<file path="config.mk">
export PLATFORM = ihp-sg13g2
export DESIGN_NAME = vco_band_cal
export DESIGN_NICKNAME = d
export VERILOG_FILES = /design/src/rtl/vco_band_cal_pkg.sv /design/src/rtl/vco_band_cal_sync_edge_det.sv /design/src/rtl/vco_band_cal.sv
export SDC_FILE = /design/constraint.sdc
export NUM_CORES = 1
export LEC_CHECK = 0
export ABC_AREA = 1
export ABC_CLOCK_PERIOD_IN_PS = 3700
export BUFFER_PORTS_ARGS = -buffer_cell sg13g2_buf_2
export CAP_MARGIN = 10
export CORE_MARGIN = 20
export CORE_UTILIZATION = 49
export CTS_CLUSTER_DIAMETER = 30
export DETAILED_ROUTE_END_ITERATION = 8
export GPL_ROUTABILITY_DRIVEN = 0
export PLACE_DENSITY_LB_ADDON = 0.05
export SYNTH_ARGS = -nofsm -noshare
export SYNTH_HDL_FRONTEND = slang
export SYNTH_SLANG_ARGS = --single-unit
</file>
<file path="constraint.sdc">
create_clock -name refclk -period 3.7 [get_ports refclk]
set_clock_uncertainty 0.2 [all_clocks]
set_input_delay 0.74 -clock refclk [delete_from_list [all_inputs] [get_ports refclk]]
set_output_delay 0.74 -clock refclk [all_outputs]
set_load 0.005 [all_outputs]
</file>
<file path="src/rtl/vco_band_cal_pkg.sv">
// Shared types and defaults for the VCO coarse-band calibrator.
// Holds the FSM state encoding, default parameters and a helper.
package vco_band_cal_pkg;

  typedef enum logic [2:0] {
    IDLE,
    SETTLE,
    MEASURE,
    DECIDE,
    VERIFY,
    DONE
  } state_t;

  localparam int TUNE_W_DEF     = 5;
  localparam int CNT_W_DEF      = 16;
  localparam int WIN_CYC_DEF    = 256;
  localparam int SETTLE_CYC_DEF = 16;
  localparam int TOL_DEF        = 4;

  localparam logic [TUNE_W_DEF-1:0] TUNE_MID = 5'b10000;

  function automatic int unsigned abs_diff(
    input int unsigned a,
    input int unsigned b
  );
    return (a > b) ? (a - b) : (b - a);
  endfunction

endpackage

</file>
<file path="src/rtl/vco_band_cal_sync_edge_det.sv">
// Two-flop synchronizer plus rising-edge pulse for async inputs.
// One registered pulse per input rising edge, 3 clocks latency.
module sync_edge_det (
  input  logic clk,
  input  logic rst_n,
  input  logic level,
  output logic pulse
);

  logic [2:0] sh;

  always_ff @(posedge clk or negedge rst_n) begin
    if (!rst_n) begin
      sh    <= '0;
      pulse <= 1'b0;
    end else begin
      sh    <= {sh[1:0], level};
      pulse <= sh[1] & ~sh[2];
    end
  end

endmodule

</file>
<file path="src/rtl/vco_band_cal.sv">
// SAR coarse-band calibration of the CDR VCO tune code.
// Define VCO_BAND_CAL_VERIFY_EN to add a final tolerance check pass.
module vco_band_cal
  import vco_band_cal_pkg::*;
#(
  parameter int TUNE_W     = TUNE_W_DEF,
  parameter int CNT_W      = CNT_W_DEF,
  parameter int WIN_CYC    = WIN_CYC_DEF,
  parameter int SETTLE_CYC = SETTLE_CYC_DEF,
  parameter int TOL        = TOL_DEF
) (
  input  logic              refclk,
  input  logic              rst_n,
  input  logic              start,
  input  logic              vco_div,
  input  logic [CNT_W-1:0]  target_cnt,
  output logic [TUNE_W-1:0] tune,
  output logic              busy,
  output logic              done,
  output logic [CNT_W-1:0]  meas_cnt,
  output logic              cal_err
);

  localparam int TMAX =
    (WIN_CYC > SETTLE_CYC) ? WIN_CYC : SETTLE_CYC;
  localparam int TMR_W = (TMAX > 2) ? $clog2(TMAX) : 1;
  localparam int KW = (TUNE_W > 1) ? $clog2(TUNE_W) : 1;
  localparam logic [TUNE_W-1:0] MID =
    (TUNE_W == TUNE_W_DEF) ? TUNE_W'(TUNE_MID)
                           : (TUNE_W'(1) << (TUNE_W - 1));
  localparam logic [CNT_W-1:0] CNT_MAX = '1;

  state_t            state;
  logic [TMR_W-1:0]  tmr;
  logic [CNT_W-1:0]  edge_cnt;
  logic [KW-1:0]     bit_idx;
  logic [TUNE_W-1:0] dec_tune;
  logic              edge_pulse;

`ifdef VCO_BAND_CAL_VERIFY_EN
  logic vpass;
  logic err_q;
  assign cal_err = err_q;
`else
  assign cal_err = 1'b0;
`endif

  sync_edge_det u_sync (
    .clk   (refclk),
    .rst_n (rst_n),
    .level (vco_div),
    .pulse (edge_pulse)
  );

  // Too fast clears the bit under test; next lower bit is trialled.
  always_comb begin
    dec_tune = tune;
    if (edge_cnt > target_cnt)
      dec_tune[bit_idx] = 1'b0;
    if (bit_idx != '0)
      dec_tune[bit_idx - 1'b1] = 1'b1;
  end

  always_ff @(posedge refclk or negedge rst_n) begin
    if (!rst_n) begin
      state    <= IDLE;
      tune     <= MID;
      busy     <= 1'b0;
      done     <= 1'b0;
      meas_cnt <= '0;
      tmr      <= '0;
      edge_cnt <= '0;
      bit_idx  <= '0;
`ifdef VCO_BAND_CAL_VERIFY_EN
      vpass    <= 1'b0;
      err_q    <= 1'b0;
`endif
    end else begin
      unique case (state)
        IDLE, DONE: begin
          if (start) begin
            tune    <= MID;
            bit_idx <= KW'(TUNE_W - 1);
            busy    <= 1'b1;
            done    <= 1'b0;
            tmr     <= '0;
            state   <= SETTLE;
`ifdef VCO_BAND_CAL_VERIFY_EN
            vpass   <= 1'b0;
            err_q   <= 1'b0;
`endif
          end else if (state == DONE) begin
            busy <= 1'b0;
            done <= 1'b1;
          end
        end
        SETTLE: begin
          if (tmr == TMR_W'(SETTLE_CYC - 1)) begin
            tmr      <= '0;
            edge_cnt <= '0;
            state    <= MEASURE;
          end else begin
            tmr <= tmr + 1'b1;
          end
        end
        MEASURE: begin
          if (edge_pulse && edge_cnt != CNT_MAX)
            edge_cnt <= edge_cnt + 1'b1;
          if (tmr == TMR_W'(WIN_CYC - 1)) begin
            tmr   <= '0;
            state <= DECIDE;
`ifdef VCO_BAND_CAL_VERIFY_EN
            if (vpass)
              state <= VERIFY;
`endif
          end else begin
            tmr <= tmr + 1'b1;
          end
        end
        DECIDE: begin
          meas_cnt <= edge_cnt;
          tune     <= dec_tune;
          if (bit_idx != '0) begin
            bit_idx <= bit_idx - 1'b1;
            state   <= SETTLE;
          end else begin
`ifdef VCO_BAND_CAL_VERIFY_EN
            vpass <= 1'b1;
            state <= SETTLE;
`else
            state <= DONE;
`endif
          end
        end
        VERIFY: begin
`ifdef VCO_BAND_CAL_VERIFY_EN
          meas_cnt <= edge_cnt;
          err_q    <= abs_diff(32'(edge_cnt), 32'(target_cnt))
                      > int unsigned'(TOL);
          state    <= DONE;
`else
          state    <= IDLE;
`endif
        end
        default: state <= IDLE;
      endcase
    end
  end

endmodule
</file>
<file path="ihp-sg13g2_excerpts/config.mk">
# Some lines of ihp-sg13g2/config.mk
# The design's config.mk overrides what is set with ?=.
export DONT_USE_CELLS += \
sg13g2_lgcp_1 \
sg13g2_sighold \
sg13g2_slgcp_1 \
sg13g2_dfrbp_2
export CORE_MARGIN ?= 17.5
export PLACE_DENSITY ?= 0.65
export MIN_ROUTING_LAYER    ?= Metal2
export MAX_ROUTING_LAYER    ?= Metal5
</file>
<file path="ihp-sg13g2_excerpts/tech.lef">
# Some lines of ihp-sg13g2/lef/sg13g2_tech.lef
LAYER Metal2
  TYPE ROUTING ;
  DIRECTION VERTICAL ;
  PITCH 0.48 ;
  WIDTH 0.20 ;
END Metal2
LAYER Metal3
  TYPE ROUTING ;
  DIRECTION HORIZONTAL ;
  PITCH 0.42 ;
  WIDTH 0.20 ;
END Metal3
LAYER Metal4
  TYPE ROUTING ;
  DIRECTION VERTICAL ;
  PITCH 0.48 ;
  WIDTH 0.20 ;
END Metal4
LAYER Metal5
  TYPE ROUTING ;
  DIRECTION HORIZONTAL ;
  PITCH 0.42 ;
  WIDTH 0.20 ;
END Metal5
# Some lines of ihp-sg13g2/lef/sg13g2_stdcell.lef
SITE CoreSite
  CLASS CORE ;
  SIZE 0.48 BY 3.78 ;
END CoreSite
</file>
<file path="ihp-sg13g2_excerpts/setRC.tcl">
# Some lines of ihp-sg13g2/setRC.tcl
# kohm/um and pF/um, for estimates until the routed wires are extracted.
set_layer_rc -layer Metal2 -resistance 2.53519E-03 -capacitance 1.69121E-04
set_layer_rc -layer Metal3 -resistance 1.54329E-03 -capacitance 1.82832E-04
set_layer_rc -layer Metal4 -resistance 6.31424E-04 -capacitance 1.66454E-04
set_layer_rc -layer Metal5 -resistance 6.84051E-04 -capacitance 8.57431E-05
set_wire_rc -signal -resistance 2.07259E-03 -capacitance 1.73072E-04
set_wire_rc -clock -resistance 2.48603E-03 -capacitance 1.44812E-04
</file>
<file path="ihp-sg13g2_excerpts/cells.lib">
/* Parts of the Liberty data used for synthesis and timing (excerpt, values as in the source). It
   holds, for a selection of cell families, the type with the most total area after synthesis. Some
   cells of the worst setup path after layout are included. Delay tables are given for some arcs of
   that path. Other cells, attributes and tables are omitted. */
/* ihp-sg13g2/lib/sg13g2_stdcell_typ_1p20V_25C.lib */
library (sg13g2_stdcell_typ_1p20V_25C) {
  delay_model : table_lookup;
  capacitive_load_unit (1,pf);
  leakage_power_unit : "1pW";
  time_unit : "1ns";
  voltage_unit : "1V";
  nom_temperature : 25;
  nom_voltage : 1.2;
  operating_conditions (sg13g2_stdcell_typ_1p20V_25C) {
    process : 1;
    temperature : 25;
    voltage : 1.2;
  }
  lu_table_template (TIMING_DELAY_7x7ds1) {
    variable_1 : input_net_transition;
    variable_2 : total_output_net_capacitance;
  }
  cell (sg13g2_dfrbpq_1) {
    area : 48.9888;
    cell_leakage_power : 510.516;
    pin (Q) {
      direction : "output";
      function : "IQ";
    }
    pin (CLK) {
      direction : "input";
      capacitance : 0.00276968;
      rise_capacitance : 0.00296935;
      fall_capacitance : 0.00253673;
    }
    pin (D) {
      direction : "input";
      capacitance : 0.00141962;
      rise_capacitance : 0.00140953;
      fall_capacitance : 0.00142972;
    }
    pin (RESET_B) {
      direction : "input";
      capacitance : 0.00508666;
      rise_capacitance : 0.00509659;
      fall_capacitance : 0.00507838;
    }
    ff (IQ,IQN) {
      clear : "RESET_B'";
      clocked_on : "CLK";
      next_state : "D";
    }
  }
  cell (sg13g2_inv_1) {
    area : 5.4432;
    cell_leakage_power : 63.0032;
    pin (Y) {
      direction : "output";
      function : "!(A)";
      timing () {
        related_pin : "A";
        timing_sense : negative_unate;
        timing_type : combinational;
        cell_fall (TIMING_DELAY_7x7ds1) {
          index_1 ("0.0186, 0.0966, 0.174, 0.3294, 0.6408, 1.263, 2.5074");
          index_2 ("0.001, 0.0234, 0.039, 0.0648, 0.108, 0.18, 0.3");
          values ( \
            "0.0198838, 0.0721482, 0.106608, 0.163526, 0.258838, 0.417664, 0.68239", \
            "0.0396842, 0.11785, 0.155482, 0.21366, 0.309006, 0.467732, 0.732414", \
            "0.0504068, 0.151895, 0.196172, 0.259858, 0.357974, 0.517016, 0.781368", \
            "0.0639681, 0.20284, 0.259958, 0.33725, 0.447722, 0.613551, 0.87889", \
            "0.0825663, 0.278092, 0.355484, 0.457674, 0.59548, 0.788178, 1.07181", \
            "0.10692, 0.382434, 0.493138, 0.633677, 0.820791, 1.06594, 1.40599", \
            "0.138582, 0.518518, 0.678865, 0.883179, 1.1421, 1.4823, 1.92415" \
          );
        }
      }
    }
    pin (A) {
      direction : "input";
      capacitance : 0.00286745;
      rise_capacitance : 0.0029192;
      fall_capacitance : 0.00281571;
    }
  }
  cell (sg13g2_nand2_1) {
    area : 7.2576;
    cell_leakage_power : 81.2456;
    pin (Y) {
      direction : "output";
      function : "!(A*B)";
      timing () {
        related_pin : "A";
        timing_sense : negative_unate;
        timing_type : combinational;
        cell_rise (TIMING_DELAY_7x7ds1) {
          index_1 ("0.0186, 0.0966, 0.174, 0.3294, 0.6408, 1.263, 2.5074");
          index_2 ("0.001, 0.0234, 0.039, 0.0648, 0.108, 0.18, 0.3");
          values ( \
            "0.022718, 0.0868603, 0.130096, 0.20142, 0.320847, 0.520133, 0.85146", \
            "0.0437056, 0.129513, 0.174291, 0.246105, 0.365471, 0.565524, 0.89649", \
            "0.0541793, 0.163308, 0.213434, 0.287968, 0.407899, 0.606988, 0.938816", \
            "0.0673349, 0.215685, 0.278617, 0.36541, 0.493274, 0.695091, 1.0268", \
            "0.0822709, 0.29173, 0.37664, 0.49014, 0.644312, 0.865312, 1.20561", \
            "0.0964593, 0.388683, 0.511224, 0.665425, 0.871485, 1.1448, 1.53076", \
            "0.10454, 0.507495, 0.681373, 0.905076, 1.19194, 1.56387, 2.05647" \
          );
        }
      }
    }
    pin (A) {
      direction : "input";
      capacitance : 0.00288593;
      rise_capacitance : 0.00292764;
      fall_capacitance : 0.00284422;
    }
    pin (B) {
      direction : "input";
      capacitance : 0.00297812;
      rise_capacitance : 0.00309603;
      fall_capacitance : 0.0028602;
    }
  }
  cell (sg13g2_nor2_1) {
    area : 7.2576;
    cell_leakage_power : 82.9235;
    pin (Y) {
      direction : "output";
      function : "!(A+B)";
    }
    pin (A) {
      direction : "input";
      capacitance : 0.00304068;
      rise_capacitance : 0.00301218;
      fall_capacitance : 0.00306918;
    }
    pin (B) {
      direction : "input";
      capacitance : 0.00291906;
      rise_capacitance : 0.00299277;
      fall_capacitance : 0.00284534;
    }
  }
  cell (sg13g2_nor3_2) {
    area : 16.3296;
    pin (Y) {
      direction : "output";
      function : "!(A+B+C)";
      timing () {
        related_pin : "C";
        timing_sense : negative_unate;
        timing_type : combinational;
        cell_rise (TIMING_DELAY_7x7ds1) {
          index_1 ("0.0186, 0.0966, 0.174, 0.3294, 0.6408, 1.263, 2.5074");
          index_2 ("0.001, 0.0468, 0.078, 0.1296, 0.216, 0.36, 0.6");
          values ( \
            "0.0462979, 0.253526, 0.390759, 0.617562, 0.997037, 1.62928, 2.68308", \
            "0.0695274, 0.282839, 0.420789, 0.648393, 1.02916, 1.66096, 2.71514", \
            "0.0837911, 0.313448, 0.451341, 0.678827, 1.05892, 1.69223, 2.74592", \
            "0.103388, 0.372808, 0.514885, 0.74282, 1.1224, 1.75539, 2.80949", \
            "0.131708, 0.469908, 0.631673, 0.872589, 1.25616, 1.88833, 2.94145", \
            "0.171893, 0.606864, 0.806901, 1.08925, 1.50625, 2.1514, 3.20189", \
            "0.229713, 0.794729, 1.05377, 1.40776, 1.91268, 2.63493, 3.73142" \
          );
        }
      }
    }
    pin (A) {
      direction : "input";
      capacitance : 0.00575969;
      rise_capacitance : 0.00569391;
      fall_capacitance : 0.00582547;
    }
    pin (B) {
      direction : "input";
      capacitance : 0.0057518;
      rise_capacitance : 0.00575015;
      fall_capacitance : 0.00575344;
    }
    pin (C) {
      direction : "input";
      capacitance : 0.00557185;
      rise_capacitance : 0.00574315;
      fall_capacitance : 0.00540054;
    }
  }
  cell (sg13g2_o21ai_1) {
    area : 9.072;
    cell_leakage_power : 126.64;
    pin (Y) {
      direction : "output";
      function : "!((A1+A2)*B1)";
    }
    pin (A1) {
      direction : "input";
      capacitance : 0.00337155;
      rise_capacitance : 0.00346418;
      fall_capacitance : 0.00327892;
    }
    pin (A2) {
      direction : "input";
      capacitance : 0.0033406;
      rise_capacitance : 0.00352754;
      fall_capacitance : 0.00315366;
    }
    pin (B1) {
      direction : "input";
      capacitance : 0.00320963;
      rise_capacitance : 0.00329962;
      fall_capacitance : 0.00311964;
    }
  }
}
</file>
# == Use of the excerpt's cells after synthesis ==
# synth_cells_by_type
cell,n,total_area_um2
dfrbpq_1,57,2792.4
nand2_1,89,645.9
inv_1,58,315.7
nor2_1,42,304.8
o21ai_1,33,299.4
nor3_2,3,49.0
types not in the excerpt (21),119,1180.9
all cells,401,5588.1

# == Cell delays on the worst setup path of the routed design ==
# Loads are pin plus wire capacitance. Wire resistance can move a delay away from a plain table lookup.
# layout_launch
path_kind,reg-to-reg
launch_clk_at_ns,0.3277
# layout_path_arcs
cell,pins,edge_in_out,wire_delay_in_ns,input_transition_ns,load_pF,arc_delay_ns,t_out_ns
dfrbpq_1,CLK->Q,rise->rise,0.0000,0.0313,0.0228,0.2258,0.5535
inv_1,A->Y,rise->fall,0.0002,0.0990,0.0117,0.0777,0.6314
nor3_2,A->Y,fall->rise,0.0001,0.0567,0.0171,0.1542,0.7857
nand4_1,A->Y,rise->fall,0.0003,0.1408,0.0132,0.1993,0.9853
nor3_2,C->Y,fall->rise,0.0001,0.1841,0.0177,0.1694,1.1548
nand4_1,A->Y,rise->fall,0.0003,0.1588,0.0133,0.2070,1.3621
nor3_2,C->Y,fall->rise,0.0001,0.1884,0.0166,0.1651,1.5273
nand3_1,A->Y,rise->fall,0.0002,0.1534,0.0066,0.1216,1.6490
nand3_1,A->Y,fall->rise,0.0000,0.0990,0.0250,0.1378,1.7869
nand2_2,A->Y,rise->fall,0.0004,0.1220,0.0193,0.1040,1.8913
buf_1,A->X,fall->fall,0.0002,0.0824,0.0424,0.1780,2.0694
nand2_1,A->Y,fall->rise,0.0004,0.1360,0.0052,0.0676,2.1374
nand2_1,A->Y,rise->fall,0.0001,0.0521,0.0019,0.0442,2.1817
# layout_capture
t_arrival_ns,2.1817
t_required_ns,3.7143
slack_ns,1.5326

==> metrics.md <==
| Metric | Value |
|---|---|
| Commonest cells in the netlist | nand2_1 (89), inv_1 (58), dfrbpq_1 (57), nor2_1 (42), o21ai_1 (33) |
| Hold Crit Class | reg2reg |
| Syn avg cell area | about 14 um^2 |
| Diodes inserted | 0 |
| Max_cap viols | 0 |
| WL/cell | between 20 and 25 um |
| Failing checks | fanout limit |
| Pwr Density | roughly 250 nW/um^2 |
| Arr. time, crit path | about 2200 ps |
| Metal3 WL | between 4 and 5 mm |
| # placed instances | 453 |
| Synthesized area | 5590 um^2 |
| Leak | roughly 310 nW |
| Die Wd | roughly 150 um |
| Grt ovf | 0 |
| NetSw | 0.301 mW |
| Clk root buf | buf_4 |
| Critical path's slowest cell | dfrbpq_1 |
| Die Y | 147 um |
| Yosys reg bits | between 50 and 60 |
| Critical-path maximum fanout | 8 |
| Top-count cell post-synth | nand2_1 |
| Synth area leader | dfrbpq_1 |
| Slew @ Worst Pin | about 300 ps |
| Final net count | about 490 |
| Seq/Total Area, Yosys | 0.500 |
| Crit. End Element | register |
| Comb power frac | 0.098 |
| Router iterations before antenna repair | 4 |
| Post-synthesis cell count | approximately 400 |
| RSZ-0062 raised after global routing | no |
| Vias per std cell | ~5.7 |
| Wire length on Metal2 | a little under 5 mm |
| H-tree lvl count | 4 |
| WHS | a little over 0.3 ps |
| Worst-path clk slew | approximately 30 ps |
| Total core area | 10,900 um^2 |
| Top-area cell type share of the netlist area | 0.500 |
| Netlist cell types | 27 |
| Vias | between 2,000 and 3,000 |
| Layout area overhead | 15.2% |
| Post-route ant nets | 0 |
| Die ar. | approximately 22,000 um^2 |
| Max-fanout violation count | 1 |
| Post-CTS Hold Fix Bufs | 0 |
| Clock Power Share | 0.325 |
| Main area contributors after synthesis | dfrbpq_1 (50%), nand2_1 (12%), inv_1 (5.6%) |
| Largest net degree at the start of global routing | 17 |
| IO buf count | 42 |
| First-pass GRT wire length | roughly 16 mm |
| Sequential power share | 0.577 |
| Cell row count | 27 |
| CP startpoint kind | register |
| Post-CTS sizing | 0 |
| Post-CTS Setup Bufs | 0 |
| Ys flop type | dfrbpq_1 |
| Final setup fails | 0 |
| Routed wl Metal4 | around 190 um |
| Yosys warning count | 1 |
| Crit path kind | reg2reg |
| Initial Util | 0.514 |
| Ports | 44 |
| Share of cells above drive strength 1 | 0.157 |
| Final min period | between 2000 and 2500 ps |
| Maximum vdd drop | around 3600 uV |
| CTS buffer count | 17 |
| Crit-path max cell delay | roughly 230 ps |
| CTS tree | done |
| Post-synth net total | approximately 420 |
| DP Wirelength | between 7 and 8 mm |
| Fmax | 0.461 GHz |
| Vias in the first global route | ~2,800 |
| Clk sinks | between 50 and 60 |
| Status | finished with violations |
| Tcrit/Tclk final | 0.586 |
| Max-slew violations | 0 |
| GRT Util Overall | 0.0650 |
| Crit path max-delay family | simple AND/OR/NAND/NOR gates |
| Max-Slew Margin vs Limit | 0.882 |
| Later-pin clock latency in the skew report | 330 ps |
| Initial antenna violation count | 0 |
| Setup TNS | 0 ps |
| PnR Total Power | ~1.6 mW |
| Tapcells | 0 |
| Critical Path, Cell by Cell | inv_1 -> nor3_2 -> nand4_1 -> nor3_2 -> nand4_1 -> nor3_2 -> nand3_1 -> nand3_1 -> nand2_2 -> buf_1 -> nand2_1 -> nand2_1 |
| Clk buf depth | 2 |
| P_int | 1.29 mW |
| Final Hold Violating Endpoints | 0 |
| Switching share of power | 0.189 |
| Final WL | 9.64 mm |
| Worst Path Required | ~3700 ps |
| Most common cell on crit path | nor3_2 |
| DR DRC count | 0 |
| Post-Layout Cell Count | roughly 480 |
| DR iter-0 viols | roughly 180 |
| Buf/Inv on CP | 2 |
-- final timing paths --
| check | startpoint | end | slack (ps) | cells past startpoint |
|---|---|---|---|---|
| worst max-delay path | edge_cnt[3]$_DFFE_PN0P_ | edge_cnt[4]$_DFFE_PN0P_ | 1530 | 12 |
| worst min-delay path | u_sync.sh[0]$_DFF_PN0_ | u_sync.sh[1]$_DFF_PN0_ | 0.3 | 0 |
| worst max register to register | edge_cnt[3]$_DFFE_PN0P_ | edge_cnt[4]$_DFFE_PN0P_ | 1530 | 12 |
| worst min register to register | u_sync.sh[0]$_DFF_PN0_ | u_sync.sh[1]$_DFF_PN0_ | 0.3 | 0 |
| max in group asynchronous | rst_n | tune[3]$_DFFE_PN0P_ | 2130 | 4 |
| min in group asynchronous | rst_n | tmr[1]$_DFFE_PN0P_ | 420 | 1 |
-- cell usage in the layout, fill, tap and decap left out, drive strengths merged --
master and n:
a21o 1, a21oi 6, a221oi 1, a22oi 7, and2 1, and3 1
buf 79, dfrbpq 57, inv 66, mux2 2, nand2 101, nand2b 6
nand3 28, nand3b 2, nand4 4, nor2 42, nor2b 5, nor3 32
nor4 1, o21ai 33, tielo 1, xnor2 1
-- state kept, by name, indices dropped and copies added, names as in the netlist --
register      flops
u_sync.pulse      1
meas_cnt         16
tmr               8
busy              1
u_sync.sh         3
bit_idx           3
tune              5
edge_cnt         16
state             3
done              1
-- stage by stage --
step | util | setup slack, ps | area (um^2)
2_1_floorplan | - | 1790 | 5590
3_3_place_gp | 0.552 | 1470 | 6010
3_5_place_dp | 0.552 | 1450 | 6010
4_1_cts | 0.592 | 1510 | 6440
5_1_grt | 0.592 | 1270 | 6440
6_report | 0.592 | 1530 | 6440
-- power by group through the flow --
stage               clock (mW)  combinational [mW]  sequential (mW)
finish                   0.517               0.156            0.919
global route             0.554               0.178            0.922
CTS                      0.527               0.157            0.919
detailed placement           0               0.157            0.927
global placement             0               0.155            0.926
floorplan                    0               0.106            0.924
-- layer usage --
metal / global-route usage / share of wire / up-vias
Metal2: 0.163 / 0.52 / 1217
Metal4: 0 / 0.020 / 0
Metal5: 0 / 0 / -
Metal3: 0.104 / 0.46 / 46
Metal1: - / - / 1475
-- layout make-up --
cell class                      count  area [um^2]
Clock buffer                       17          392
Clock inverter                      7         38.1
Fill cell                         593         4440
Inverter                           59          323
Multi-Input combinational cell    274         2360
Sequential cell                    57         2790
Tie cell                            1         7.26
Timing Repair Buffer               62          526
-- cell families (layout without fill, tap and decap cells) --
| kind of cell | count (synthesis) | count (layout) | synth area share |
|---|---|---|---|
| muxes | 2 | 2 | 0.00649 |
| buffers and inverters | 69 | 145 | 0.0773 |
| AOI/OAI and AO/OA | 48 | 48 | 0.0818 |
| DFF | 57 | 57 | 0.500 |
| and+or+nand+nor | 223 | 223 | 0.331 |
| other | 1 | 1 | 0.00130 |
| xor gates and xnor gates | 1 | 1 | 0.00260 |
(Power assumes the default switching activity.)
